Note: the PDK is modified. The flow below ran on IHP SG13G2 with a modified .lib file, in which the cells' delays, pin capacitances and power were randomly rescaled. The results are therefore not those of the original IHP SG13G2. The other PDK files (.lef, .gds, wire RC) are unchanged.

`config.mk`:
```
export PLATFORM = ihp-sg13g2
export DESIGN_NAME = mips_multicycle_core
export DESIGN_NICKNAME = d
export VERILOG_FILES = /design/src/rtl/mips_multicycle_core.sv
export SDC_FILE = /design/constraint.sdc
export NUM_CORES = 2
export LEC_CHECK = 0
export ABC_AREA = 1
export BUFFER_PORTS_ARGS = -buffer_cell sg13g2_buf_2
export CAP_MARGIN = 20
export CORE_UTILIZATION = 50
export CTS_BUF_LIST = sg13g2_buf_4 sg13g2_buf_8 sg13g2_buf_16
export CTS_CLUSTER_DIAMETER = 150
export CTS_CLUSTER_SIZE = 8
export DETAILED_ROUTE_END_ITERATION = 10
export GPL_ROUTABILITY_DRIVEN = 0
export HOLD_SLACK_MARGIN = 0.08
export LIB_FILES = /design/modified/sg13g2_stdcell_typ_1p20V_25C.lib
export PLACE_DENSITY = 0.65
export SETUP_SLACK_MARGIN = 0.1
export SLEW_MARGIN = 20
export SYNTH_ARGS = -nofsm -noshare
export SYNTH_HDL_FRONTEND = slang
export SYNTH_SLANG_ARGS = --single-unit
```
`constraint.sdc`:
```
create_clock -name clk -period 33.3 [get_ports clk]
set_input_delay 3.33 -clock clk [delete_from_list [all_inputs] [get_ports clk]]
set_output_delay 3.33 -clock clk [all_outputs]
set_load 0.02 [all_outputs]
```
`src/rtl/mips_multicycle_core.sv`:
```
// mips_multicycle_core: multi-cycle MIPS subset core (add/sub/and/or/slt/addi/lw/sw/beq/j), one shared ALU, 5-state FSM.
// Latency per instruction: j 2, beq 3, R-type/addi/sw 4, lw 5 cycles; external sync-read RAMs return data one cycle after address.
// Backpressure: counterLd=0 freezes every state element and masks strobes; perf counters exist only with MIPS_PERF_CNT_EN.
module mips_multicycle_core #(
  parameter int DATA_W  = 32,
  parameter int IMEM_AW = 5,
  parameter int DMEM_AW = 9,
  parameter int REG_AW  = 5
) (
  input  logic               clk,
  input  logic               counterRst,
  input  logic               counterLd,
  output logic [IMEM_AW-1:0] imem_addr,
  input  logic [31:0]        imem_data,
  output logic [DMEM_AW-1:0] dmem_addr,
  output logic [DATA_W-1:0]  dmem_wdata,
  output logic               dmem_we,
  input  logic [DATA_W-1:0]  dmem_rdata,
  output logic [IMEM_AW-1:0] pc,
  output logic               retire,
  output logic               illegal,
  input  logic [REG_AW-1:0]  dbg_raddr,
  output logic [DATA_W-1:0]  dbg_rdata
`ifdef MIPS_PERF_CNT_EN
  ,
  output logic [31:0]        retired_cnt,
  output logic [31:0]        cycle_cnt
`endif
);

  localparam logic [5:0] OP_RTYPE = 6'h00;
  localparam logic [5:0] OP_ADDI  = 6'h08;
  localparam logic [5:0] OP_LW    = 6'h23;
  localparam logic [5:0] OP_SW    = 6'h2B;
  localparam logic [5:0] OP_BEQ   = 6'h04;
  localparam logic [5:0] OP_J     = 6'h02;

  localparam logic [5:0] FN_ADD = 6'h20;
  localparam logic [5:0] FN_SUB = 6'h22;
  localparam logic [5:0] FN_AND = 6'h24;
  localparam logic [5:0] FN_OR  = 6'h25;
  localparam logic [5:0] FN_SLT = 6'h2A;

  typedef enum logic [2:0] {S_FETCH, S_DECODE, S_EXEC, S_MEM, S_WB} state_t;

  state_t             state_q, state_d;
  logic [IMEM_AW-1:0] pc_q, pc_d;
  logic [31:0]        ir_q, ir_d;
  logic [DATA_W-1:0]  a_q, a_d;
  logic [DATA_W-1:0]  b_q, b_d;
  logic [DATA_W-1:0]  alu_q, alu_d;
  logic [DATA_W-1:0]  rf_q [0:(1<<REG_AW)-1];

  logic               rf_we;
  logic [REG_AW-1:0]  rf_waddr;
  logic [DATA_W-1:0]  rf_wdata;

  logic [5:0]         ir_op, ir_fn;
  logic [DATA_W-1:0]  sext_imm;
  logic [IMEM_AW-1:0] pc_inc, pc_br;
  logic               dec_legal;
  logic               unused_ir_rs;

  assign ir_op    = ir_q[31:26];
  assign ir_fn    = ir_q[5:0];
  assign sext_imm = DATA_W'($signed(ir_q[15:0]));
  assign pc_inc   = pc_q + IMEM_AW'(1);
  assign pc_br    = pc_inc + sext_imm[IMEM_AW-1:0];

  // rs is only needed at decode, where it is taken straight from imem_data
  assign unused_ir_rs = ^ir_q[25:21];

  assign imem_addr  = pc_q;
  assign pc         = pc_q;
  assign dmem_addr  = alu_q[DMEM_AW-1:0];
  assign dmem_wdata = b_q;
  assign dbg_rdata  = rf_q[dbg_raddr];

  // Classify the word arriving from instruction memory as supported or not
  always_comb begin
    dec_legal = 1'b0;
    case (imem_data[31:26])
      OP_RTYPE: dec_legal = imem_data[5:0] inside {FN_ADD, FN_SUB, FN_AND, FN_OR, FN_SLT};
      OP_ADDI, OP_LW, OP_SW, OP_BEQ, OP_J: dec_legal = 1'b1;
      default: dec_legal = 1'b0;
    endcase
  end

  // Next-state, datapath next values and strobes for the current FSM state
  always_comb begin
    state_d  = state_q;
    pc_d     = pc_q;
    ir_d     = ir_q;
    a_d      = a_q;
    b_d      = b_q;
    alu_d    = alu_q;
    rf_we    = 1'b0;
    rf_waddr = '0;
    rf_wdata = '0;
    retire   = 1'b0;
    illegal  = 1'b0;
    dmem_we  = 1'b0;
    unique case (state_q)
      S_FETCH: state_d = S_DECODE;
      S_DECODE: begin
        // Operands are read with the fields of the word being latched this cycle
        ir_d = imem_data;
        a_d  = rf_q[imem_data[21 +: REG_AW]];
        b_d  = rf_q[imem_data[16 +: REG_AW]];
        if (imem_data[31:26] == OP_J) begin
          pc_d    = imem_data[IMEM_AW-1:0];
          retire  = 1'b1;
          state_d = S_FETCH;
        end else if (!dec_legal) begin
          pc_d    = pc_inc;
          illegal = 1'b1;
          retire  = 1'b1;
          state_d = S_FETCH;
        end else begin
          state_d = S_EXEC;
        end
      end
      S_EXEC: begin
        case (ir_op)
          OP_RTYPE: begin
            case (ir_fn)
              FN_ADD:  alu_d = a_q + b_q;
              FN_SUB:  alu_d = a_q - b_q;
              FN_AND:  alu_d = a_q & b_q;
              FN_OR:   alu_d = a_q | b_q;
              FN_SLT:  alu_d = DATA_W'($signed(a_q) < $signed(b_q));
              default: alu_d = alu_q;
            endcase
            state_d = S_WB;
          end
          OP_ADDI: begin
            alu_d   = a_q + sext_imm;
            state_d = S_WB;
          end
          OP_LW, OP_SW: begin
            alu_d   = a_q + sext_imm;
            state_d = S_MEM;
          end
          OP_BEQ: begin
            pc_d    = (a_q == b_q) ? pc_br : pc_inc;
            retire  = 1'b1;
            state_d = S_FETCH;
          end
          // IR only reaches EXEC holding a legal non-jump op
          default: state_d = S_FETCH;
        endcase
      end
      S_MEM: begin
        if (ir_op == OP_SW) begin
          dmem_we = 1'b1;
          pc_d    = pc_inc;
          retire  = 1'b1;
          state_d = S_FETCH;
        end else begin
          state_d = S_WB;
        end
      end
      S_WB: begin
        pc_d    = pc_inc;
        retire  = 1'b1;
        rf_we   = 1'b1;
        state_d = S_FETCH;
        case (ir_op)
          OP_RTYPE: begin
            rf_waddr = ir_q[11 +: REG_AW];
            rf_wdata = alu_q;
          end
          OP_ADDI: begin
            rf_waddr = ir_q[16 +: REG_AW];
            rf_wdata = alu_q;
          end
          default: begin
            rf_waddr = ir_q[16 +: REG_AW];
            rf_wdata = dmem_rdata;
          end
        endcase
      end
      default: state_d = S_FETCH;
    endcase
    // A frozen core must not emit events; the store strobe in particular
    if (!counterLd) begin
      retire  = 1'b0;
      illegal = 1'b0;
      dmem_we = 1'b0;
    end
  end

  // FSM state and datapath registers, advanced only while running
  always_ff @(posedge clk or posedge counterRst) begin
    if (counterRst) begin
      state_q <= S_FETCH;
      pc_q    <= '0;
      ir_q    <= '0;
      a_q     <= '0;
      b_q     <= '0;
      alu_q   <= '0;
    end else if (counterLd) begin
      state_q <= state_d;
      pc_q    <= pc_d;
      ir_q    <= ir_d;
      a_q     <= a_d;
      b_q     <= b_d;
      alu_q   <= alu_d;
    end
  end

  // Register file; entry 0 is never written so it always reads zero
  always_ff @(posedge clk or posedge counterRst) begin
    if (counterRst) begin
      for (int i = 0; i < (1 << REG_AW); i++) rf_q[i] <= '0;
    end else if (counterLd && rf_we && (rf_waddr != '0)) begin
      rf_q[rf_waddr] <= rf_wdata;
    end
  end

`ifdef MIPS_PERF_CNT_EN
  logic [31:0] retired_cnt_q, cycle_cnt_q;

  // Free-running cycle and retirement counters, wrapping at 2^32
  always_ff @(posedge clk or posedge counterRst) begin
    if (counterRst) begin
      retired_cnt_q <= '0;
      cycle_cnt_q   <= '0;
    end else if (counterLd) begin
      cycle_cnt_q <= cycle_cnt_q + 32'd1;
      if (retire) retired_cnt_q <= retired_cnt_q + 32'd1;
    end
  end

  assign retired_cnt = retired_cnt_q;
  assign cycle_cnt   = cycle_cnt_q;
`endif

endmodule

```
`ihp-sg13g2_excerpts/config.mk`:
```
# Some lines of ihp-sg13g2/config.mk
# The design's config.mk overrides what is set with ?=.
export DONT_USE_CELLS += \
sg13g2_lgcp_1 \
sg13g2_sighold \
sg13g2_slgcp_1 \
sg13g2_dfrbp_2
export MIN_ROUTING_LAYER    ?= Metal2
export MAX_ROUTING_LAYER    ?= Metal5
```
`ihp-sg13g2_excerpts/tech.lef`:
```
# Some lines of ihp-sg13g2/lef/sg13g2_tech.lef
LAYER Metal2
  TYPE ROUTING ;
  DIRECTION VERTICAL ;
  PITCH 0.48 ;
  WIDTH 0.20 ;
END Metal2
LAYER Metal3
  TYPE ROUTING ;
  DIRECTION HORIZONTAL ;
  PITCH 0.42 ;
  WIDTH 0.20 ;
END Metal3
LAYER Metal4
  TYPE ROUTING ;
  DIRECTION VERTICAL ;
  PITCH 0.48 ;
  WIDTH 0.20 ;
END Metal4
LAYER Metal5
  TYPE ROUTING ;
  DIRECTION HORIZONTAL ;
  PITCH 0.42 ;
  WIDTH 0.20 ;
END Metal5
# Some lines of ihp-sg13g2/lef/sg13g2_stdcell.lef
SITE CoreSite
  CLASS CORE ;
  SIZE 0.48 BY 3.78 ;
END CoreSite
```
`ihp-sg13g2_excerpts/setRC.tcl`:
```
# Some lines of ihp-sg13g2/setRC.tcl
# Resistance in kohm and capacitance in pF, per um of wire. Final timing uses extracted values instead.
set_layer_rc -layer Metal2 -resistance 2.53519E-03 -capacitance 1.69121E-04
set_layer_rc -layer Metal3 -resistance 1.54329E-03 -capacitance 1.82832E-04
set_layer_rc -layer Metal4 -resistance 6.31424E-04 -capacitance 1.66454E-04
set_layer_rc -layer Metal5 -resistance 6.84051E-04 -capacitance 8.57431E-05
set_wire_rc -signal -resistance 2.07259E-03 -capacitance 1.73072E-04
set_wire_rc -clock -resistance 2.48603E-03 -capacitance 1.44812E-04
```
`ihp-sg13g2_excerpts/modified/cells.lib`:
```
/* Modified .lib (not the original IHP SG13G2 values) */
/* Excerpt of the modified library that the flow read. Cells: for some kinds of gate, the type with
   the most instances after synthesis. Some cells of the worst setup path after synthesis are
   included. Some of that path's arcs have their delay table, with only the index points near the
   path's slews and loads. Where several tables fit an arc's edges, the slowest sets its delay;
   tables that set no delay on this path are left out. The other tables are samples, cut to their
   first index points. Everything else is left out. */
/* /design/modified/sg13g2_stdcell_typ_1p20V_25C.lib (modified) */
library (sg13g2_stdcell_typ_1p20V_25C) {
  delay_model : table_lookup;
  capacitive_load_unit (1,pf);
  leakage_power_unit : "1pW";
  time_unit : "1ns";
  voltage_unit : "1V";
  input_threshold_pct_fall : 50;
  input_threshold_pct_rise : 50;
  nom_voltage : 1.2;
  output_threshold_pct_fall : 50;
  output_threshold_pct_rise : 50;
  slew_lower_threshold_pct_fall : 20;
  slew_lower_threshold_pct_rise : 20;
  slew_upper_threshold_pct_fall : 80;
  slew_upper_threshold_pct_rise : 80;
  power_lut_template (POWER_7x7ds1) {
    variable_1 : input_transition_time;
    variable_2 : total_output_net_capacitance;
  }
  lu_table_template (TIMING_DELAY_7x7ds1) {
    variable_1 : input_net_transition;
    variable_2 : total_output_net_capacitance;
  }
  power_lut_template (passive_POWER_7x1ds1) {
    variable_1 : input_transition_time;
  }
  cell (sg13g2_a21oi_1) {
    area : 9.072;
    cell_leakage_power : 133.938;
    pin (Y) {
      direction : "output";
      function : "!((A1*A2)+B1)";
      max_capacitance : 0.3;
      internal_power () {
        related_pin : "B1";
        rise_power (POWER_7x7ds1) {
          index_1 ("0.0186, 0.0966, 0.174");
          index_2 ("0.001, 0.0234, 0.039");
          values ( \
            "0.00182997, 0.00219508, 0.0021614", \
            "0.00178146, 0.00199201, 0.0020312", \
            "0.00190712, 0.00192954, 0.0019781" \
          );
        }
      }
    }
    pin (A1) {
      direction : "input";
      capacitance : 0.00415921;
      rise_capacitance : 0.00412057;
      fall_capacitance : 0.00419785;
    }
    pin (A2) {
      direction : "input";
      capacitance : 0.0042083;
      rise_capacitance : 0.00427223;
      fall_capacitance : 0.00414436;
    }
    pin (B1) {
      direction : "input";
      capacitance : 0.00397204;
      rise_capacitance : 0.00406934;
      fall_capacitance : 0.00387475;
    }
  }
  cell (sg13g2_a221oi_1) {
    area : 14.5152;
    pin (Y) {
      direction : "output";
      function : "!((A1*A2)+(B1*B2)+C1)";
      max_capacitance : 0.3;
      timing () {
        related_pin : "A2";
        timing_sense : negative_unate;
        timing_type : combinational;
        when : "(A1 * !B1 * !B2 * !C1)";
        cell_fall (TIMING_DELAY_7x7ds1) {
          index_1 ("0.0186, 0.0966");
          index_2 ("0.001, 0.0234, 0.039");
          values ( \
            "0.0557546, 0.156868, 0.223052", \
            "0.0892773, 0.194588, 0.261024" \
          );
        }
      }
    }
    pin (A1) {
      direction : "input";
      capacitance : 0.00409384;
      rise_capacitance : 0.00405892;
      fall_capacitance : 0.00412875;
    }
    pin (A2) {
      direction : "input";
      capacitance : 0.00414341;
      rise_capacitance : 0.00421005;
      fall_capacitance : 0.00407678;
    }
    pin (B1) {
      direction : "input";
      capacitance : 0.00403585;
      rise_capacitance : 0.00402437;
      fall_capacitance : 0.00404733;
    }
    pin (B2) {
      direction : "input";
      capacitance : 0.00416841;
      rise_capacitance : 0.00425764;
      fall_capacitance : 0.0040792;
    }
    pin (C1) {
      direction : "input";
      capacitance : 0.00394114;
      rise_capacitance : 0.00404805;
      fall_capacitance : 0.00383423;
    }
  }
  cell (sg13g2_and2_1) {
    area : 9.072;
    cell_leakage_power : 280.724;
    pin (X) {
      direction : "output";
      function : "(A*B)";
      max_capacitance : 0.3;
      timing () {
        related_pin : "A";
        timing_sense : positive_unate;
        timing_type : combinational;
        cell_rise (TIMING_DELAY_7x7ds1) {
          index_1 ("0.0186, 0.0966, 0.174");
          index_2 ("0.001, 0.0234, 0.039");
          values ( \
            "0.0722643, 0.147239, 0.194876", \
            "0.107351, 0.183387, 0.23094", \
            "0.130376, 0.207313, 0.255112" \
          );
        }
      }
    }
    pin (A) {
      direction : "input";
      capacitance : 0.00294937;
      rise_capacitance : 0.00295147;
      fall_capacitance : 0.00294726;
    }
    pin (B) {
      direction : "input";
      capacitance : 0.0029419;
      rise_capacitance : 0.00300382;
      fall_capacitance : 0.00287998;
    }
  }
  cell (sg13g2_buf_1) {
    area : 7.2576;
    cell_leakage_power : 169.888;
    pin (X) {
      direction : "output";
      function : "A";
      max_capacitance : 0.3;
      timing () {
        related_pin : "A";
        timing_sense : positive_unate;
        timing_type : combinational;
        cell_rise (TIMING_DELAY_7x7ds1) {
          index_1 ("0.0186, 0.0966, 0.174");
          index_2 ("0.0234, 0.039");
          values ( \
            "0.104937, 0.144591", \
            "0.135797, 0.175516", \
            "0.155409, 0.195052" \
          );
        }
        cell_fall (TIMING_DELAY_7x7ds1) {
          index_1 ("0.0186, 0.0966");
          index_2 ("0.001, 0.0234, 0.039");
          values ( \
            "0.0479555, 0.0981808, 0.129924", \
            "0.077788, 0.129344, 0.161147" \
          );
        }
      }
    }
    pin (A) {
      direction : "input";
      capacitance : 0.0027387;
      rise_capacitance : 0.0027742;
      fall_capacitance : 0.0027032;
    }
  }
  cell (sg13g2_dfrbpq_1) {
    area : 48.9888;
    cell_leakage_power : 964.875;
    pin (Q) {
      direction : "output";
      function : "IQ";
      max_capacitance : 0.3;
      timing () {
        related_pin : "CLK";
        timing_sense : non_unate;
        timing_type : rising_edge;
        cell_rise (TIMING_DELAY_7x7ds1) {
          index_1 ("0.0186, 0.0966, 0.174");
          index_2 ("0.001, 0.0234");
          values ( \
            "0.153186, 0.217125", \
            "0.190005, 0.254508", \
            "0.215161, 0.279545" \
          );
        }
      }
    }
    pin (CLK) {
      direction : "input";
      capacitance : 0.00360058;
      rise_capacitance : 0.00386016;
      fall_capacitance : 0.00329775;
      internal_power () {
        rise_power (passive_POWER_7x1ds1) {
          index_1 ("0.0186, 0.0966");
          values ( \
            "0.0165702, 0.0159907" \
          );
        }
      }
    }
    pin (D) {
      direction : "input";
      capacitance : 0.00184551;
      rise_capacitance : 0.00183239;
      fall_capacitance : 0.00185864;
    }
    pin (RESET_B) {
      direction : "input";
      capacitance : 0.00661266;
      rise_capacitance : 0.00662557;
      fall_capacitance : 0.00660189;
    }
    ff (IQ,IQN) {
      clear : "RESET_B'";
      clocked_on : "CLK";
      next_state : "D";
    }
  }
  cell (sg13g2_inv_1) {
    area : 5.4432;
    cell_leakage_power : 133.567;
    pin (Y) {
      direction : "output";
      function : "!(A)";
      max_capacitance : 0.3;
      timing () {
        related_pin : "A";
        timing_sense : negative_unate;
        timing_type : combinational;
        cell_rise (TIMING_DELAY_7x7ds1) {
          index_1 ("0.0186, 0.0966, 0.174");
          index_2 ("0.001, 0.0234");
          values ( \
            "0.0199478, 0.08235", \
            "0.0386384, 0.123558", \
            "0.0479755, 0.156199" \
          );
        }
      }
    }
    pin (A) {
      direction : "input";
      capacitance : 0.00338359;
      rise_capacitance : 0.00344466;
      fall_capacitance : 0.00332254;
    }
  }
  cell (sg13g2_mux2_1) {
    area : 18.144;
    cell_leakage_power : 283.29;
    pin (X) {
      direction : "output";
      function : "(!S*A0)+(S*A1)";
      max_capacitance : 0.3;
      timing () {
        related_pin : "A0";
        timing_sense : positive_unate;
        timing_type : combinational;
        cell_rise (TIMING_DELAY_7x7ds1) {
          index_1 ("0.0186, 0.0966, 0.174");
          index_2 ("0.001, 0.0234");
          values ( \
            "0.108867, 0.206182", \
            "0.157805, 0.255578", \
            "0.191107, 0.290111" \
          );
        }
      }
    }
    pin (A0) {
      direction : "input";
      capacitance : 0.00367033;
      rise_capacitance : 0.00372637;
      fall_capacitance : 0.00361427;
    }
    pin (A1) {
      direction : "input";
      capacitance : 0.00380769;
      rise_capacitance : 0.00386351;
      fall_capacitance : 0.00375186;
    }
    pin (S) {
      direction : "input";
      capacitance : 0.00666641;
      rise_capacitance : 0.0067275;
      fall_capacitance : 0.00660532;
    }
  }
  cell (sg13g2_nand2_1) {
    area : 7.2576;
    cell_leakage_power : 126.743;
    pin (Y) {
      direction : "output";
      function : "!(A*B)";
      max_capacitance : 0.3;
      timing () {
        related_pin : "A";
        timing_sense : negative_unate;
        timing_type : combinational;
        cell_rise (TIMING_DELAY_7x7ds1) {
          index_1 ("0.0186, 0.0966");
          index_2 ("0.001, 0.0234");
          values ( \
            "0.0249898, 0.0955463", \
            "0.0480762, 0.142464" \
          );
        }
      }
    }
    pin (A) {
      direction : "input";
      capacitance : 0.00279935;
      rise_capacitance : 0.00283981;
      fall_capacitance : 0.00275889;
    }
    pin (B) {
      direction : "input";
      capacitance : 0.00288878;
      rise_capacitance : 0.00300315;
      fall_capacitance : 0.00277439;
    }
  }
  cell (sg13g2_nor2_1) {
    area : 7.2576;
    cell_leakage_power : 129.361;
    pin (Y) {
      direction : "output";
      function : "!(A+B)";
      max_capacitance : 0.3;
      timing () {
        related_pin : "A";
        timing_sense : negative_unate;
        timing_type : combinational;
        cell_rise (TIMING_DELAY_7x7ds1) {
          index_1 ("0.0186, 0.0966, 0.174");
          index_2 ("0.001, 0.0234");
          values ( \
            "0.0444648, 0.183292", \
            "0.0695472, 0.216282", \
            "0.0831761, 0.245068" \
          );
        }
      }
    }
    pin (A) {
      direction : "input";
      capacitance : 0.00377044;
      rise_capacitance : 0.0037351;
      fall_capacitance : 0.00380578;
    }
    pin (B) {
      direction : "input";
      capacitance : 0.00361963;
      rise_capacitance : 0.00371103;
      fall_capacitance : 0.00352822;
    }
  }
  cell (sg13g2_o21ai_1) {
    area : 9.072;
    cell_leakage_power : 265.944;
    pin (Y) {
      direction : "output";
      function : "!((A1+A2)*B1)";
      max_capacitance : 0.3;
      timing () {
        related_pin : "A2";
        timing_sense : negative_unate;
        timing_type : combinational;
        cell_rise (TIMING_DELAY_7x7ds1) {
          index_1 ("0.0186, 0.0966, 0.174");
          index_2 ("0.001, 0.0234");
          values ( \
            "0.0812925, 0.300746", \
            "0.122177, 0.350269", \
            "0.150873, 0.398645" \
          );
        }
      }
      internal_power () {
        related_pin : "B1";
        rise_power (POWER_7x7ds1) {
          index_1 ("0.0186, 0.0966, 0.174");
          index_2 ("0.001, 0.0234, 0.039");
          values ( \
            "0.00146722, 0.00191215, 0.00190555", \
            "0.00133435, 0.00170767, 0.00174143", \
            "0.00146281, 0.00158234, 0.00170048" \
          );
        }
      }
    }
    pin (A1) {
      direction : "input";
      capacitance : 0.00367499;
      rise_capacitance : 0.00377596;
      fall_capacitance : 0.00357402;
    }
    pin (A2) {
      direction : "input";
      capacitance : 0.00364125;
      rise_capacitance : 0.00384502;
      fall_capacitance : 0.00343749;
    }
    pin (B1) {
      direction : "input";
      capacitance : 0.0034985;
      rise_capacitance : 0.00359659;
      fall_capacitance : 0.00340041;
    }
  }
  cell (sg13g2_or3_1) {
    area : 12.7008;
    cell_leakage_power : 273.108;
    pin (X) {
      direction : "output";
      function : "(A+B+C)";
      max_capacitance : 0.3;
      timing () {
        related_pin : "A";
        timing_sense : positive_unate;
        timing_type : combinational;
        cell_rise (TIMING_DELAY_7x7ds1) {
          index_1 ("0.0186, 0.0966");
          index_2 ("0.001, 0.0234");
          values ( \
            "0.0619741, 0.126909", \
            "0.101224, 0.166538" \
          );
        }
      }
    }
    pin (A) {
      direction : "input";
      capacitance : 0.002698;
      rise_capacitance : 0.002709;
      fall_capacitance : 0.00268701;
    }
    pin (B) {
      direction : "input";
      capacitance : 0.00262874;
      rise_capacitance : 0.00266696;
      fall_capacitance : 0.00259052;
    }
    pin (C) {
      direction : "input";
      capacitance : 0.0024992;
      rise_capacitance : 0.00259937;
      fall_capacitance : 0.00239905;
    }
  }
  cell (sg13g2_xnor2_1) {
    area : 14.5152;
    cell_leakage_power : 414.854;
    pin (Y) {
      direction : "output";
      function : "!(A^B)";
      max_capacitance : 0.3;
      timing () {
        related_pin : "A";
        timing_sense : non_unate;
        timing_type : combinational;
        cell_rise (TIMING_DELAY_7x7ds1) {
          index_1 ("0.0186, 0.0966, 0.174");
          index_2 ("0.001, 0.0234, 0.039");
          values ( \
            "0.0734347, 0.25166, 0.373068", \
            "0.110616, 0.295087, 0.416987", \
            "0.133714, 0.332595, 0.455548" \
          );
        }
      }
    }
    pin (A) {
      direction : "input";
      capacitance : 0.00725211;
      rise_capacitance : 0.00729492;
      fall_capacitance : 0.00720929;
    }
    pin (B) {
      direction : "input";
      capacitance : 0.00656392;
      rise_capacitance : 0.0065914;
      fall_capacitance : 0.00653644;
    }
  }
}
```
The following results are with the modified .lib, not the original.
## Word level (Yosys, flattened, before mapping)

Index checks and enable logic that the tools add are counted.

| cells by class | value |
|---|---|
| multiplexer cells | 42 |
| $add $sub $neg | 5 |
| bitwise operators | 6 |
| $lt $le $gt $ge | 6 |
| equality and inequality tests | 28 |
| reduce and logical (&&, ||, !) cells | 17 |

Operators with widths:

| operator | number |
|---|---|
| $bwmux W1024 | 1 |
| $bmux W32 S5 | 3 |
| $mux W32 | 9 |
| $demux W32 S5 | 1 |
| $pmux W32 S5 | 1 |
| $eq A6 B6 Y1 const B | 14 |
| $add A32 B32 Y32 | 2 |
| $pmux W32 S2 | 1 |
| $mux W5 | 7 |
| $and A32 B32 Y32 | 1 |
| $eq A32 B32 Y1 | 1 |
| $lt A32 B32 Y1 | 1 |
| $or A32 B32 Y32 | 1 |
| $sub A32 B32 Y32 | 1 |
| $ge A6 B6 Y1 const B | 4 |
| $not A5 Y6 | 4 |
| $pmux W5 S4 | 1 |
| $eq A6 B3 Y1 const B | 2 |
| $eq A6 B4 Y1 const B | 2 |
| $logic_not A6 Y1 | 2 |
| $pmux W3 S4 | 1 |
| $mux W1 | 11 |
| $reduce_bool A5 Y1 | 2 |
| $eq A3 B2 Y1 const B | 2 |
| other kinds (25) | 29 |

| word-level totals | value |
|---|---|
| input bits | 72 |
| register bits after elaboration | 1,160 |
| output and inout port bits | 86 |
| logic and storage cells | 142 |

## Longest topological paths before layout

| logic depth | value |
|---|---|
| depth in word-level cells | 9 |
| gate-level depth with buffers | 39 |

## Worst setup path before layout

Ideal clock, no wire load.

| timing path | value |
|---|---|
| path kind | input to output |
| from | in dbg_raddr[2] |
| to | out dbg_rdata[2] |
| path slack | 25.158 ns |
| stages | 10 |
| arrival time | 4.812 ns |
| buffers on the path | 6 |
| cell sequence | buf_1 inv_1 buf_1 buf_1 buf_1 buf_1 buf_1 a21o_1 a221oi_1 o21ai_1 |

| between the ends | value |
|---|---|
| word-level cells in the longest chain between the ends | 4 |

Ends and longest elaborated chain:

| item | line | text |
|---|---|---|
| start, declared | 22 | `input logic [REG_AW-1:0] dbg_raddr,` |
| $not A5 Y6 (not written as such) | 77 | `assign dbg_rdata = rf_q[dbg_raddr];` |
| $bmux W32 S5 | 77 |  |
| $mux W32 (not written as such) (2 in a row) | 77 |  |
| end, declared | 23 | `output logic [DATA_W-1:0] dbg_rdata` |

No other way between the ends. The select of a mux whose other input is x is not followed.

## Worst setup path in the final report

| timing path | value |
|---|---|
| from | in dbg_raddr[0] |
| to | out dbg_rdata[9] |

The elaborated chain is that of the path after synthesis.

## Cells and area after synthesis, for the excerpt's cell types

Instances and area:

| cell type | number | area of all instances (um^2) |
|---|---|---|
| o21ai_1 | 2,393 | 21,709.3 |
| nand2_1 | 1,629 | 11,822.6 |
| a21oi_1 | 1,544 | 14,007.2 |
| buf_1 | 1,144 | 8,302.7 |
| dfrbpq_1 | 1,123 | 55,014.4 |
| inv_1 | 844 | 4,594.1 |
| nor2_1 | 322 | 2,336.9 |
| a221oi_1 | 231 | 3,353.0 |
| xnor2_1 | 34 | 493.5 |
| and2_1 | 31 | 281.2 |
| mux2_1 | 8 | 145.2 |
| or3_1 | 2 | 25.4 |
| other types (25) | 1,461 | 14,818.6 |
| all cells | 10,766 | 136,904.2 |

## Worst setup path after synthesis, arc by arc

Ideal clock, no wire load.

| start of the path | value |
|---|---|
| path kind | input to output |
| arrival at the input port | 3.3300 ns |

Arc by arc:

| cell type | timing arc | transitions | input slew (ns) | load (pF) | cell delay (ns) | arrival at the output (ns) |
|---|---|---|---|---|---|---|
| buf_1 | A to X | fall to fall | 0.0000 | 0.0152 | 0.0726 | 3.4026 |
| inv_1 | A to Y | fall to rise | 0.0506 | 0.0028 | 0.0333 | 3.4359 |
| buf_1 | A to X | rise to rise | 0.0255 | 0.0348 | 0.1367 | 3.5725 |
| buf_1 | A to X | rise to rise | 0.1362 | 0.0329 | 0.1700 | 3.7425 |
| buf_1 | A to X | rise to rise | 0.1296 | 0.0370 | 0.1788 | 3.9214 |
| buf_1 | A to X | rise to rise | 0.1448 | 0.0363 | 0.1807 | 4.1021 |
| buf_1 | A to X | rise to rise | 0.1420 | 0.0371 | 0.1823 | 4.2843 |
| a21o_1 | A2 to X | rise to rise | 0.1452 | 0.0042 | 0.1449 | 4.4292 |
| a221oi_1 | A2 to Y | rise to fall | 0.0354 | 0.0034 | 0.0741 | 4.5033 |
| o21ai_1 | A2 to Y | fall to rise | 0.0856 | 0.0200 | 0.3089 | 4.8121 |

| end of the path | value |
|---|---|
| arrival time | 4.8121 ns |
| data required time | 29.9700 ns |
| path slack | 25.1579 ns |

The following results are with the modified .lib, not the original.
==> results by stage <==
Clocking:
- In this run, post-CTS repair resized a total of 0 instances.
- The H-tree depth reported by CTS is 5.
- Counting every sink on the clock net gives 1123.
- The clock tree from TritonCTS is done.
- The CTS clock-pin slew for the worst setup and hold paths is 0.02 ns.
- The hold-fix buffer count after cts is 0.
- The buffer levels on the longest clock path is 4.
- The total clock buffers created by CTS is 190.
- Buffers added to address setup during post-CTS repair amount to 0.
- The clock network latency to the later pin of the worst-skew pair is 0.42 ns.
- The buffer type at the clock tree root is buf_16.

Global routing:
- Entering global routing, the biggest net connects 17 pins.
- The number of global-route vias before repair is 79043.
- The number of antenna violations at the first check in global routing is 3.
- The global-route usage over all layers is 18.1%.
- After global routing the overflow that remains totals 0.
- The first global-routing pass estimated between 600000 and 700000 µm of wire.

Critical path:
- The capture point of the worst reg-to-reg path is rf_q[258].
- The type of the setup path with the least slack is input pin to output pin.
- The category of the worst setup path capture point is an output pin.
- The minimum setup slack among reg-to-reg paths is 29.05 ns.
- For the worst setup path, the data required time is ~30 ns.
- The worst path arrival time is roughly 6.5 ns.
- The timing endpoint of the critical path is dbg_rdata[9].
- The reg-to-reg startpoint is ir_q[30].
- The number of cell instances on the worst register-to-register path is 14.
- The worst-path maximum fanout is 8.
- The first element of the critical path is dbg_raddr[0].
- STA classifies the critical path startpoint as an input pin.

Synth:
- The total number of yosys warnings is 1.
- The portion of synthesized area spent on multiplexers is less than 1%.
- The net count after synthesis is ~11000.
- Sorting the synthesized cells by how often they occur yields o21ai_1, nand2_1, a21oi_1.
- The average instance area after synthesis is 12.7 µm².
- Of the post-synthesis cell area, the dominant cell type holds 40.2%.
- The synthesized design contains 1123 register bits.
- The XOR/XNOR share of the synthesized area is less than 1%.
- The sequential area share after synthesis is 40.2%.
- By area the synthesized netlist is led by dfrbpq_1, o21ai_1, a21oi_1.
- The synthesized netlist occupies a cell area of ~140000 µm².
- The fraction of the mapped netlist area in compound gates is 29.9%.
- In the synthesized netlist the dominant register cell turns out to be dfrbpq_1.
- The dominant cell by count in the synthesized netlist is o21ai_1.
- The library cell occupying the most area in the post-synthesis netlist is dfrbpq_1.
- The fraction of the mapped netlist area in simple logic gates is 19.1%.
- Synthesis instantiated 37 different standard cells from the library.
- The dominant combinational cell family by area after synthesis is compound AO/OA/AOI/OAI gates.
- The number of standard cells after synthesis is 10766.

STA:
- Based on the critical path, the design can be clocked at up to 102 MHz.
- The worst pin sits at a relative slew slack of 38.0%.
- The final number of hold-violating endpoints was 0.
- At the pin with the least slew margin, the transition time is 1.55 ns.
- The final critical-path required period is 9.79 ns.
- Setup violations remaining at the end of the flow were counted as 0.
- The count of final max-slew check failures is 0.
- After routing, the total negative slack on setup checks comes to 0 ns.
- Once routing completed, OpenROAD measured the worst setup slack at 23.51 ns.
- Setup repair after global routing left no endpoint under its margin.
- Of the available clock period, the critical path in the final layout requires 29.4%.
- The clock skew after layout is 0.0177 ns.
- The number of max-fanout violations in the final report is 2.

Drt:
- The number of DRC markers after the initial detailed-route iteration is 8733.
- After detailed routing, the number of remaining DRC violations is 0.
- In this run the top signal layer used is Metal5.
- After detailed routing, the number of vias per cell comes to 7.56.
- For this block, wires on Metal2 add up to 186000 µm.
- Once detail routing completed, the nets flagged for antenna violations numbered 0.
- The routed length on Metal4 is 50900 µm.
- Wire segments on Metal3 add up to 214000 µm in the final route.
- The vias after detailed routing is 87327.
- The pre-antenna-repair detailed-routing pass consisted of 5 iterations.
- The wire length after detailed routing is 455000 µm.
- Dividing the detail-routed wire length by the instance count gives 39.4 µm.

Floorplan:
- The core footprint is 273000 µm².
- The count of standard-cell rows is 138.
- The flow inserted 0 tap cells.
- The floorplan step set the die height to 558 µm.
- The area enclosed by the die boundary is 312000 µm².
- The number of ports placed on the die boundary is roughly 160.
- Once the floorplan was initialized, standard cells occupied between 50% and 60% of the core.
- The width of the chip is 558 µm.

Cells and area:
- The post-route netlist has 4.44% of its cells at a drive strength greater than 1.
- The synthesis-to-finish area growth is 9.59%.
- In the final layout, flip-flops and latches occupy 55000 µm².
- The final layout net count is 11601.
- The area of the multi-input gates is 67900 µm².
- Counting the fill cells in the layout gives roughly 16000.

Placed design:
- The worst slack at placement is about 24 ns.
- The wire-length estimate of the detail-placed layout is 360000 µm.
- Buffers placed on the I/O ports in this run total 157.

Run status:
- The run finished, with violations left.
- The checks that failed: max-fanout violations.

Power:
- Total power for the finished layout comes to 5230 µW.
- Across the VDD grid, the largest voltage drop is approximately 2.0 mV.
- The areal power density over the cells is ~35 nW/µm².
- In this run the static leakage power is 13.0 µW.

Hold path:
- The worst hold path belongs to the class flop to flop.

Job:
- Across the run, the number of max-cap violations was 0.
[layout make-up]
class                           instances  share of cell area [%]
Clock buffer                          204                    6.17
Inverter                              867                    3.20
Sequential cell                      1123                    36.7
Timing Repair Buffer                 1752                    8.66
Multi-Input combinational cell       7595                    45.3
Antenna cell                            6                  0.0218
[per-layer routing]
| metal | up-vias | GRT usage, % |
|---|---|---|
| Metal1 | 39225 | - |
| Metal2 | 41497 | 39.8 |
| Metal3 | 6323 | 30.9 |
| Metal4 | 282 | 2.38 |
| Metal5 | - | 0.283 |
[cells in the final DEF, fill, tap and decap left out, types with 107 or more instances in the layout]
cell type | Yosys | routed
o21ai_1 | 2393 | 2393
nand2_1 | 1629 | 1629
buf_1 | 1144 | 1595
a21oi_1 | 1544 | 1544
dfrbpq_1 | 1123 | 1123
inv_1 | 844 | 844
nand3_1 | 827 | 827
nor2_1 | 322 | 322
a221oi_1 | 231 | 231
buf_16 | 8 | 204
buf_2 | 10 | 157
nand2_2 | 107 | 107
[cell families after synthesis]
group | count (synthesis)
AOI/OAI and AO/OA | 4328
and+or+nand+nor | 3211
buffers and inverters | 2048
DFF | 1123
xor gates and xnor gates | 48
muxes | 8
[worst min-delay path by stage]
stage	startpoint	cells after the start	endpoint	slack (ns)
5_1_grt	alu_q[16]	1	alu_q[16]	0.32
6_report	alu_q[29]	2	alu_q[29]	0.31
3_3_place_gp	alu_q[30]	2	alu_q[30]	0.30
3_5_place_dp	alu_q[30]	2	alu_q[30]	0.30
2_1_floorplan	alu_q[27]	2	alu_q[27]	0.28
4_1_cts	alu_q[29]	2	alu_q[29]	0.31
[flip-flops by register name, summed over array words and instances, names as in the netlist]
name / cells
imem_addr: 5
dmem_wdata: 32
ir_q: 27
state_q: 3
alu_q: 32
rf_q: 992
a_q: 32
[through the flow]
stage / hold slack, ns / util [%] / instances / cell area (µm²)
3_5_place_dp: 0.300 / 51.6 / 11337 / 141000
2_1_floorplan: 0.276 / - / 10766 / 137000
4_1_cts: 0.309 / 55.0 / 11541 / 150000
3_3_place_gp: 0.297 / 51.6 / 11337 / 141000
5_1_grt: 0.316 / 55.0 / 11541 / 150000
6_report: 0.306 / 55.0 / 11547 / 150000
[critical path: stages]
cell     delay (ns)
buf_2          0.10
inv_1          0.18
buf_1          0.22
buf_1          0.30
buf_1          0.28
buf_1          0.23
buf_1          0.26
buf_1          0.24
buf_1          0.22
buf_1          0.22
a21oi_1        0.07
o21ai_1        0.09
a21oi_1        0.11
o21ai_1        0.09
nand2_1        0.09
o21ai_1        0.25
buf_2          0.15
[power breakdown]
group          switching [µW]  internal, µW
combinational             510           228
sequential               74.9          2910
clock                     532           965
total                    1120          4100
Note: power is estimated with default switching activity, not from simulation.
